**config.mk**
```make
export PLATFORM = asap7
export DESIGN_NAME = mdio_master
export DESIGN_NICKNAME = d
export VERILOG_FILES = /design/src/rtl/mdio_pkg.sv /design/src/rtl/mdio_clk_gen.sv /design/src/rtl/mdio_master.sv
export SDC_FILE = /design/constraint.sdc
export NUM_CORES = 1
export LEC_CHECK = 0
export BUFFER_PORTS_ARGS = -buffer_cell BUFx2_ASAP7_75t_R
export CAP_MARGIN = 20
export CELL_PAD_IN_SITES_DETAIL_PLACEMENT = 1
export CELL_PAD_IN_SITES_GLOBAL_PLACEMENT = 1
export CORE_AREA = 1.5 1.5 13.3 13.5
export CORNER = TC
export DETAILED_ROUTE_END_ITERATION = 7
export DIE_AREA = 0 0 14.8 15
export PLACE_DENSITY = 0.78
export SLEW_MARGIN = 20
export SYNTH_ARGS = -nofsm -noshare
export SYNTH_HDL_FRONTEND = slang
export SYNTH_SLANG_ARGS = --single-unit
```
**constraint.sdc**
```tcl
# times in ps, capacitances in fF
create_clock -name clk -period 520 [get_ports clk]
set_input_delay 104 -clock clk [delete_from_list [all_inputs] [get_ports clk]]
set_output_delay 104 -clock clk [all_outputs]
set_load 2 [all_outputs]
```
**src/rtl/mdio_pkg.sv**
```systemverilog
// Shared types and frame constants for the clause 22 MDIO master.
// Frame fields after the preamble: ST(2) OP(2) PHYAD(5) REGAD(5) TA(2) DATA(16).
package mdio_pkg;

  typedef enum logic [3:0] {
    S_IDLE,
    S_PREAMBLE,
    S_START,
    S_OPCODE,
    S_PHYADDR,
    S_REGADDR,
    S_TURNAROUND,
    S_DATA,
    S_DONE
  } mdio_state_t;

  localparam logic [1:0] OP_WRITE = 2'b01;
  localparam logic [1:0] OP_READ  = 2'b10;
  localparam logic [1:0] ST       = 2'b01;
  localparam logic [1:0] TA_WRITE = 2'b10;

  localparam int START_LEN   = 2;
  localparam int OPCODE_LEN  = 2;
  localparam int PHYADDR_LEN = 5;
  localparam int REGADDR_LEN = 5;
  localparam int TA_LEN      = 2;
  localparam int DATA_LEN    = 16;
  localparam int DONE_LEN    = 1;
  localparam int FRAME_LEN   = START_LEN + OPCODE_LEN + PHYADDR_LEN + REGADDR_LEN + TA_LEN + DATA_LEN;

  // Preamble length is a module parameter, so it is resolved by the caller.
  function automatic int field_len(mdio_state_t s);
    case (s)
      S_START:      return START_LEN;
      S_OPCODE:     return OPCODE_LEN;
      S_PHYADDR:    return PHYADDR_LEN;
      S_REGADDR:    return REGADDR_LEN;
      S_TURNAROUND: return TA_LEN;
      S_DATA:       return DATA_LEN;
      default:      return DONE_LEN;
    endcase
  endfunction

  function automatic mdio_state_t next_field(mdio_state_t s);
    case (s)
      S_PREAMBLE:   return S_START;
      S_START:      return S_OPCODE;
      S_OPCODE:     return S_PHYADDR;
      S_PHYADDR:    return S_REGADDR;
      S_REGADDR:    return S_TURNAROUND;
      S_TURNAROUND: return S_DATA;
      S_DATA:       return S_DONE;
      default:      return S_IDLE;
    endcase
  endfunction

endpackage

```
**src/rtl/mdio_clk_gen.sv**
```systemverilog
// MDC generator: one bit period per CLOCK_DIVIDER clks, mdc low then high.
// fall_tick marks the clk where a bit starts (mdc goes low), rise_tick where mdc goes high.
module mdio_clk_gen #(
  parameter int CLOCK_DIVIDER = 50
) (
  input  logic clk,
  input  logic reset,
  input  logic run,
  input  logic stop,
  output logic mdc,
  output logic fall_tick,
  output logic rise_tick
);

  localparam int CNT_W = $clog2(CLOCK_DIVIDER);
  localparam logic [CNT_W-1:0] LAST = CNT_W'(CLOCK_DIVIDER - 1);
  localparam logic [CNT_W-1:0] HALF = CNT_W'(CLOCK_DIVIDER / 2);

  logic [CNT_W-1:0] cnt;

  assign fall_tick = run && (cnt == '0);
  assign rise_tick = run && (cnt == HALF);

  // stop on the final fall tick parks the counter at 0 so a back-to-back
  // command starts its first bit one clk after acceptance.
  always_ff @(posedge clk or posedge reset) begin
    if (reset) begin
      cnt <= '0;
      mdc <= 1'b0;
    end else begin
      if (!run || (fall_tick && stop) || (cnt == LAST)) cnt <= '0;
      else                                              cnt <= cnt + CNT_W'(1);
      if (!run || fall_tick) mdc <= 1'b0;
      else if (rise_tick)    mdc <= 1'b1;
    end
  end

endmodule

```
**src/rtl/mdio_master.sv**
```systemverilog
// Clause 22 MDIO master: one command at a time, full frame on MDC/MDIO, read data + no-PHY flag.
// Optional MDIO_PREAMBLE_SUPPRESS_EN adds cmd_no_preamble to skip the preamble per command.
module mdio_master #(
  parameter int CLOCK_DIVIDER   = 50,
  parameter int PREAMBLE_LENGTH = 32
) (
  input  logic        clk,
  input  logic        reset,
  input  logic        cmd_valid,
  output logic        cmd_ready,
  input  logic        cmd_write,
  input  logic [4:0]  cmd_phyaddr,
  input  logic [4:0]  cmd_regaddr,
  input  logic [15:0] cmd_wdata,
`ifdef MDIO_PREAMBLE_SUPPRESS_EN
  input  logic        cmd_no_preamble,
`endif
  output logic        rsp_valid,
  output logic [15:0] rsp_rdata,
  output logic        rsp_error,
  output logic        busy,
  output logic        mdc,
  output logic        mdio_o,
  output logic        mdio_oe,
  input  logic        mdio_i
);

  import mdio_pkg::*;

  if (CLOCK_DIVIDER < 4 || (CLOCK_DIVIDER % 2) != 0) begin : g_bad_divider
    $error("mdio_master: CLOCK_DIVIDER must be even and >= 4");
  end
  if (PREAMBLE_LENGTH < 1) begin : g_bad_preamble
    $error("mdio_master: PREAMBLE_LENGTH must be >= 1");
  end

  localparam int CNT_MAX = (PREAMBLE_LENGTH > DATA_LEN) ? PREAMBLE_LENGTH : DATA_LEN;
  localparam int CNT_W   = $clog2(CNT_MAX);

  mdio_state_t          state, state_n, first_state;
  logic [CNT_W-1:0]     bit_cnt, bit_n, last_bit;
  logic                 primed;
  logic                 accept;
  logic                 fall_tick, rise_tick;
  logic                 is_write, err_q;
  logic [FRAME_LEN-1:0] tx_sh;
  logic [15:0]          rdata_sh;
  logic                 drive_o, drive_oe, shift_en;

  // Handshake: a command transfers on a clk where cmd_valid && cmd_ready; cmd_ready is
  // high only in IDLE, so cmd_* are ignored for the whole frame. rsp_valid pulses one clk
  // at the end of DONE, in the same clk cmd_ready returns high.
  assign cmd_ready = (state == S_IDLE);
  assign busy      = !cmd_ready;
  assign accept    = cmd_valid && cmd_ready;

`ifdef MDIO_PREAMBLE_SUPPRESS_EN
  assign first_state = cmd_no_preamble ? S_START : S_PREAMBLE;
`else
  assign first_state = S_PREAMBLE;
`endif

  mdio_clk_gen #(.CLOCK_DIVIDER(CLOCK_DIVIDER)) u_clk_gen (
    .clk       (clk),
    .reset     (reset),
    .run       (state != S_IDLE),
    .stop      (state == S_DONE),
    .mdc       (mdc),
    .fall_tick (fall_tick),
    .rise_tick (rise_tick)
  );

  always_comb begin
    if (state == S_PREAMBLE) last_bit = CNT_W'(PREAMBLE_LENGTH - 1);
    else                     last_bit = CNT_W'(field_len(state) - 1);
  end

  // state/bit_cnt name the bit currently on the wire; the first fall tick after
  // acceptance starts bit 0 without advancing (primed == 0).
  always_ff @(posedge clk or posedge reset) begin
    if (reset) begin
      state   <= S_IDLE;
      bit_cnt <= '0;
      primed  <= 1'b0;
    end else begin
      state   <= state_n;
      bit_cnt <= bit_n;
      if (state == S_IDLE) primed <= 1'b0;
      else if (fall_tick)  primed <= 1'b1;
    end
  end

  always_comb begin
    state_n = state;
    bit_n   = bit_cnt;
    if (state == S_IDLE) begin
      if (accept) begin
        state_n = first_state;
        bit_n   = '0;
      end
    end else if (fall_tick && primed) begin
      if (bit_cnt == last_bit) begin
        state_n = next_field(state);
        bit_n   = '0;
      end else begin
        bit_n = bit_cnt + CNT_W'(1);
      end
    end
  end

  // Pad drive for the bit that starts at the next fall tick.
  always_comb begin
    drive_o  = 1'b1;
    drive_oe = 1'b0;
    shift_en = 1'b0;
    case (state_n)
      S_PREAMBLE: drive_oe = 1'b1;
      S_START, S_OPCODE, S_PHYADDR, S_REGADDR: begin
        drive_o  = tx_sh[FRAME_LEN-1];
        drive_oe = 1'b1;
        shift_en = 1'b1;
      end
      S_TURNAROUND, S_DATA: begin
        drive_o  = tx_sh[FRAME_LEN-1];
        drive_oe = is_write;
        shift_en = 1'b1;
      end
      default: ;
    endcase
  end

  always_ff @(posedge clk or posedge reset) begin
    if (reset) begin
      is_write  <= 1'b0;
      err_q     <= 1'b0;
      tx_sh     <= '0;
      rdata_sh  <= '0;
      mdio_o    <= 1'b1;
      mdio_oe   <= 1'b0;
      rsp_valid <= 1'b0;
      rsp_rdata <= '0;
      rsp_error <= 1'b0;
    end else begin
      rsp_valid <= 1'b0;
      if (accept) begin
        is_write <= cmd_write;
        err_q    <= 1'b0;
        // Read frames carry idle ones in TA/DATA; they are never driven (oe=0).
        tx_sh    <= cmd_write ? {ST, OP_WRITE, cmd_phyaddr, cmd_regaddr, TA_WRITE, cmd_wdata}
                              : {ST, OP_READ, cmd_phyaddr, cmd_regaddr, 2'b11, 16'hFFFF};
      end
      if (fall_tick) begin
        mdio_o  <= drive_o;
        mdio_oe <= drive_oe;
        if (shift_en) tx_sh <= tx_sh << 1;
      end
      if (rise_tick) begin
        if (state == S_TURNAROUND && bit_cnt == CNT_W'(1) && !is_write) err_q <= mdio_i;
        if (state == S_DATA) rdata_sh <= {rdata_sh[14:0], mdio_i};
      end
      if (fall_tick && state == S_DONE && state_n == S_IDLE) begin
        rsp_valid <= 1'b1;
        rsp_error <= !is_write && err_q;
        if (!is_write) rsp_rdata <= rdata_sh;
      end
    end
  end

endmodule
```
==> impl_metrics.yaml, run 1 <==
drt:
  routed_wirelength_microns: 1290
  vias: 4470
  drtAntennaViolNets: 0
  vias_per_cell: 6.86
  drc: 0
  detail_route.first_pass.iterations: 4
  drt-initial-drc-count: 140
  wire_per_inst_microns: 1.98
synth:
  ys_seq_area_frac: 0.507
  synth_fa_ha_area_frac: 0.00202
  synthFlopType: "DFFASRHQNx1"
  synthCells: 429
  synth_comb_area_leader: "compound AO/OA/AOI/OAI gates"
  synth_top_area_cell: "DFFASRHQNx1"
  yosysUniqueCellTypes: 35
  ys_top_cells_by_area: "DFFASRHQNx1 51%, AOI21x1 6.8%, AND2x2 6.1%"
  synth-seq-cells: 87
  synth-compound-area-share: 0.231
  syn_area_per_cell_sq_um: 0.152
  synth_top_area_frac: 0.507
  synthXorXnorAreaFrac: 0.0148
  netlist_area_sq_um: 65.0
  yosys_warnings: 1
  async_reset_ff_frac: 1.00
  yosys.area_share.simple: 0.166
floorplan:
  fp.dieH_microns: 15
  ios: 54
  die_w_microns: 14.8
  core-area_sq_um: 140
  fp-row-count: 44
  initial_core_util: 0.465
  fp.dieArea_sq_um: 222
timing:
  tightest_slew_ps: 174
  maxSlewViolCount: 0
  setup_violations: 0
  period_needed_ps: 485
  post-route-period-util: 0.934
  maxSlewHeadroom: 0.457
  fin_skew_ps: 5.77
  setup_tns_ps: 0
  max_freq_mhz: 2060
  hold_viol_final: 0
  grt_setup_unrepaired: "no"
finish:
  nets: 590
  area_growth_pct: 15.8
  layout-drive-gt1-share: 0.316
  instances_no_fill: 652
  antennaDiodeCount: 0
worst_setup_path:
  path_depth: 8
  path_buf_inv: 2
  r2r-start: "state[3]$_DFF_PP0_"
  critPathLaunchType: "flip-flop"
  cp-endpoint: "tx_sh[3]$_DFF_PP0_"
  worst-path-max-fanout: 27
  max_stage_delay_ps: 100
  r2r_end: "tx_sh[3]$_DFF_PP0_"
  arrival_ps: 533
  path_cells: "INVx1 -> OR5x1 -> AO21x1 -> AO221x1 -> OA211x2 -> AOI21x1 -> BUFx3 -> AO221x2"
  crit_required_ps: 568
  cp_top_family: "compound AO/OA/AOI/OAI gates"
  critPathKind: "flip-flop to flip-flop"
  end_kind: "flip-flop"
  ff2ff_path_depth: 8
  rrSetupSlack_ps: 35
  critPathLaunch: "state[3]$_DFF_PP0_"
  crit_slowest_cell: "DFFASRHQNx1"
clocking:
  cts_hold_buf: 0
  htree_levels: 3
  cts_tree: "built"
  insertion_delay_ps: 67
  root_buffer: "BUFx4"
  cts_resized: 0
  cts_setup_buffers: 0
  cts_sinks: 87
  cts_buffers: 9
  cts_buffer_depth: 2
  clk_pin_slew_ps: 30
global_routing:
  grt_pass1_wl_microns: 2090
  grt_overflow_total: 0
  grtUsageTotal: 0.0729
  grt_pass1_vias: 4299
  grt_max_degree: 57
place:
  dpl.hpwl_microns: 920
  dp.cells: 636
  place.gp.congestion: 0.531
  numPortBuffers: 53
flow_run:
  drv_cap: 0
status:
  outcome: "finished clean"
power_and_ir_drop:
  p_leak_nw: 53.3
  ir_drop_uv: 1930
  powerDensity_mw_per_mm2: 7360
min_path:
  hp-class: "flip-flop to flip-flop"
cell families after synthesis:
kind of cell	after synthesis
compound gates	123
simple gates	118
buf+inv	93
flops	87
xor+xnor	6
fa+ha+maj	1
other cells	1
where the power goes:
part | internal (mW) | switching, mW
sequential | 0.231 | 0.0397
combinational | 0.0831 | 0.0775
clock | 0.0543 | 0.0685
total | 0.368 | 0.186
routing by layer:
| metal | wire length, microns | vias up | track usage |
|---|---|---|---|
| M1 | - | 1640 | - |
| M2 | 488 | 2537 | 0.164 |
| M3 | 652 | 240 | 0.148 |
| M4 | 93 | 53 | 0.0150 |
| M5 | 54 | 0 | 0.0287 |
| M6 | 0 | 0 | 0 |
| M7 | 0 | - | 0 |
layout make-up:
| cell class | count | area (sq um) |
|---|---|---|
| clock inverter | 3 | 0.292 |
| fill | 981 | 64.5 |
| multi-input combinational | 248 | 26.9 |
| sequential | 87 | 33.0 |
| tie | 87 | 3.81 |
| timing repair buffer | 58 | 4.30 |
| inverter | 68 | 3.02 |
| tap | 88 | 2.57 |
| clock buffer | 13 | 1.47 |
sequential cells by signal, summed over array words and instances, names as in the netlist:
name and count:
tx_sh 32, rdata_sh 16, rsp_rdata 16, u_clk_gen.cnt 6, bit_cnt 5, state 4
err_q 1, is_write 1, mdio_o 1, mdio_oe 1, primed 1, rsp_error 1
rsp_valid 1, u_clk_gen.mdc 1
per-stage QoR:
step	power, mW	cell area [sq um]	utilization	hold slack [ps]	worst slack, ps
5_1_grt	0.576	75.3	0.538	53.4	21.7
3_5_place_dp	0.436	73.5	0.526	57.5	39.6
6_report	0.554	75.3	0.538	49.0	34.6
4_1_cts	0.557	75.3	0.538	53.0	41.0
2_1_floorplan	0.412	68.8	-	54.1	83.8
3_3_place_gp	0.431	73.5	0.526	56.4	49.8
synthesized netlist by cell type, types with 6 or more instances:
| master | count |
|---|---|
| DFFASRHQNx1 | 87 |
| INVx1 | 67 |
| AND2x2 | 45 |
| AOI21x1 | 38 |
| AND3x1 | 22 |
| AO21x1 | 20 |
| AO221x2 | 20 |
| BUFx2 | 20 |
| OA21x2 | 20 |
| NAND2x1 | 14 |
| OR3x1 | 11 |
| AO221x1 | 10 |
| NOR2x1 | 7 |
| OR5x1 | 6 |
how the worst min path moves through the flow:
stage | from | endpoint | slack, ps | cells past startpoint
global route | mdio_i | err_q$_DFF_PP0_ | 53 | 2
detailed placement | tx_sh[30]$_DFF_PP0_ | tx_sh[31]$_DFF_PP0_ | 58 | 1
finish | tx_sh[30]$_DFF_PP0_ | tx_sh[31]$_DFF_PP0_ | 49 | 1
global placement | tx_sh[30]$_DFF_PP0_ | tx_sh[31]$_DFF_PP0_ | 56 | 1
CTS | tx_sh[30]$_DFF_PP0_ | tx_sh[31]$_DFF_PP0_ | 53 | 1
floorplan | tx_sh[30]$_DFF_PP0_ | tx_sh[31]$_DFF_PP0_ | 54 | 1
placed cells by master, fill, tap and decap left out, types with 6 or more instances in the layout:
cell type / count
DFFASRHQNx1: 87
TIEHIx1: 87
INVx1: 66
BUFx2: 55
AND2x2: 45
AOI21x1: 38
AND3x1: 22
AO21x1: 20
AO221x2: 20
OA21x2: 20
NAND2x1: 14
OR3x1: 11
AO221x1: 10
BUFx4: 9
NOR2x1: 7
OR5x1: 6
(Power assumes the default switching activity.)
==> run 2: changes to the inputs <==
--- a/config.mk
+++ b/config.mk
@@ -14,6 +14,7 @@
 export DETAILED_ROUTE_END_ITERATION = 7
 export DIE_AREA = 0 0 14.8 15
 export PLACE_DENSITY = 0.78
+export RECOVER_POWER = 25
 export SLEW_MARGIN = 20
 export SYNTH_ARGS = -nofsm -noshare
 export SYNTH_HDL_FRONTEND = slang
==> impl_metrics.yaml, run 2 (synthesis gave the netlist of run 1 again) <==
worst_setup_path:
  crit_slowest_cell: "DFFASRHQNx1"
  path_buf_inv: 2
  path_depth: 8
  critPathKind: "flip-flop to flip-flop"
  rrSetupSlack_ps: 35
  cp_top_family: "compound AO/OA/AOI/OAI gates"
  end_kind: "flip-flop"
  ff2ff_path_depth: 8
  r2r-start: "state[3]$_DFF_PP0_"
  crit_required_ps: 568
  worst-path-max-fanout: 27
  arrival_ps: 533
  r2r_end: "tx_sh[3]$_DFF_PP0_"
  path_cells: "INVx1 -> OR5x1 -> AO21x1 -> AO221x1 -> OA211x2 -> AOI21x1 -> BUFx3 -> AO221x2"
  max_stage_delay_ps: 100
  critPathLaunchType: "flip-flop"
timing:
  setup_violations: 0
  post-route-period-util: 0.934
  setup_tns_ps: 0
  grt_setup_unrepaired: "no"
  fin_skew_ps: 5.77
  hold_viol_final: 0
  max_freq_mhz: 2060
  maxSlewViolCount: 57
  period_needed_ps: 485
  fin_ws_ps: 34.6
  maxSlewHeadroom: -0.500
  tightest_slew_ps: 480
place:
  pre_cts_ws_ps: 39.6
  numPortBuffers: 53
  place.gp.congestion: 0.531
  dpl.hpwl_microns: 920
clocking:
  cts_hold_buf: 0
  cts_resized: 0
  cts_sinks: 87
  cts_buffer_depth: 2
  htree_levels: 3
  cts_tree: "built"
  insertion_delay_ps: 67
  cts_setup_buffers: 0
  cts_buffers: 9
  root_buffer: "BUFx4"
  clk_pin_slew_ps: 30
floorplan:
  fp.dieArea_sq_um: 222
  fp.dieH_microns: 15
  initial_core_util: 0.465
  ios: 54
  die_w_microns: 14.8
  core-area_sq_um: 140
  fp-row-count: 44
finish:
  area_growth_pct: 15.8
  regMostFlops: "tx_sh"
  finish.utilization: 0.538
  nets: 590
  antennaDiodeCount: 0
  final_cell_mix: "87 x DFFASRHQNx1, 87 x TIEHIx1, 67 x INVx1, 55 x BUFx2, 45 x AND2x2"
  reg_top3: "tx_sh x32, rdata_sh x16, rsp_rdata x16"
  layout-drive-gt1-share: 0.314
  largest_reg_flops: 32
min_path:
  holdPathStages: 1
  holdPathEnd: "tx_sh[31]$_DFF_PP0_"
  hp-class: "flip-flop to flip-flop"
  hp-start: "tx_sh[30]$_DFF_PP0_"
power_and_ir_drop:
  ir_drop_uv: 1930
  powerDensity_mw_per_mm2: 7360
  seq_power_share: 0.489
  p_switching_mw: 0.186
  comb_power_share: 0.290
  internal-power_mw: 0.369
  p_leak_nw: 53.2
  clock_power_share: 0.222
  switching_share: 0.335
status:
  outcome: "finished, violations left"
  violations: "max-capacitance violations, max-slew violations"
drt:
  vias_per_cell: 6.86
  vias: 4470
  detail_route.first_pass.iterations: 4
  wire_per_inst_microns: 1.98
  routed_wirelength_microns: 1290
  drc: 0
  drtAntennaViolNets: 0
  drt-initial-drc-count: 140
global_routing:
  grt_pass1_vias: 4299
  grt_pass1_wl_microns: 2090
  grt_max_degree: 57
  grt_overflow_total: 0
  grtUsageTotal: 0.0729
flow_run:
  drv_cap: 1
-- run 2: cell count changes in the layout (fill, tap and decap cells not counted) --
| cell | before | now |
|---|---|---|
| INVx1 | 66 | 67 |
| INVx3 | 1 | 0 |
-- run 2: stage by stage --
stage,instance area (sq um),power (mW),instances,hold WS (ps)
after floorplan,68.8,0.412,515,54.1
after global placement,73.5,0.431,636,56.4
after detailed placement,73.5,0.436,636,57.5
after CTS,75.3,0.557,652,53.0
after global routing,75.3,0.576,652,53.4
final,75.3,0.554,652,49.0
-- run 2: metal layers --
layer  global-route usage  up-vias  routed length [microns]
M2                  0.164     2537                      488
M1                      -     1640                        -
M5                 0.0287        0                       54
M4                 0.0150       53                       93
M6                      0        0                        0
M7                      0        -                        0
M3                  0.148      240                      652
-- run 2: final cells by class --
| class | count | area (sq um) |
|---|---|---|
| inverter | 68 | 2.99 |
| timing repair buffer | 58 | 4.30 |
| tap | 88 | 2.57 |
| tie | 87 | 3.81 |
| multi-input combinational | 248 | 26.9 |
| clock inverter | 3 | 0.292 |
| fill | 980 | 64.6 |
| sequential | 87 | 33.0 |
| clock buffer | 13 | 1.47 |
-- run 2: power groups by stage --
stage | clock network (mW) | logic (mW) | registers (mW)
5_1_grt | 0.131 | 0.170 | 0.275
3_5_place_dp | 0 | 0.160 | 0.276
4_1_cts | 0.125 | 0.160 | 0.271
3_3_place_gp | 0 | 0.156 | 0.274
2_1_floorplan | 0 | 0.148 | 0.264
6_report | 0.123 | 0.161 | 0.271
-- run 2: worst max-delay path by stage --
stage,start,to,slack [ps]
final,state[3]$_DFF_PP0_,tx_sh[3]$_DFF_PP0_,35
after global routing,state[3]$_DFF_PP0_,tx_sh[12]$_DFF_PP0_,22
after CTS,state[3]$_DFF_PP0_,rsp_rdata[5]$_DFFE_PP0P_,41
after detailed placement,state[3]$_DFF_PP0_,rsp_rdata[5]$_DFFE_PP0P_,40
after global placement,state[3]$_DFF_PP0_,rsp_rdata[8]$_DFFE_PP0P_,50
after floorplan,reset,mdio_o$_DFFE_PP1P_,84
-- run 2: worst reg2reg max path: cells and delay by family, from the launching register on --
family	cells	stage delay, ps
flops	1	100
buf+inv	2	104
simple gates	1	60
compound gates	5	204
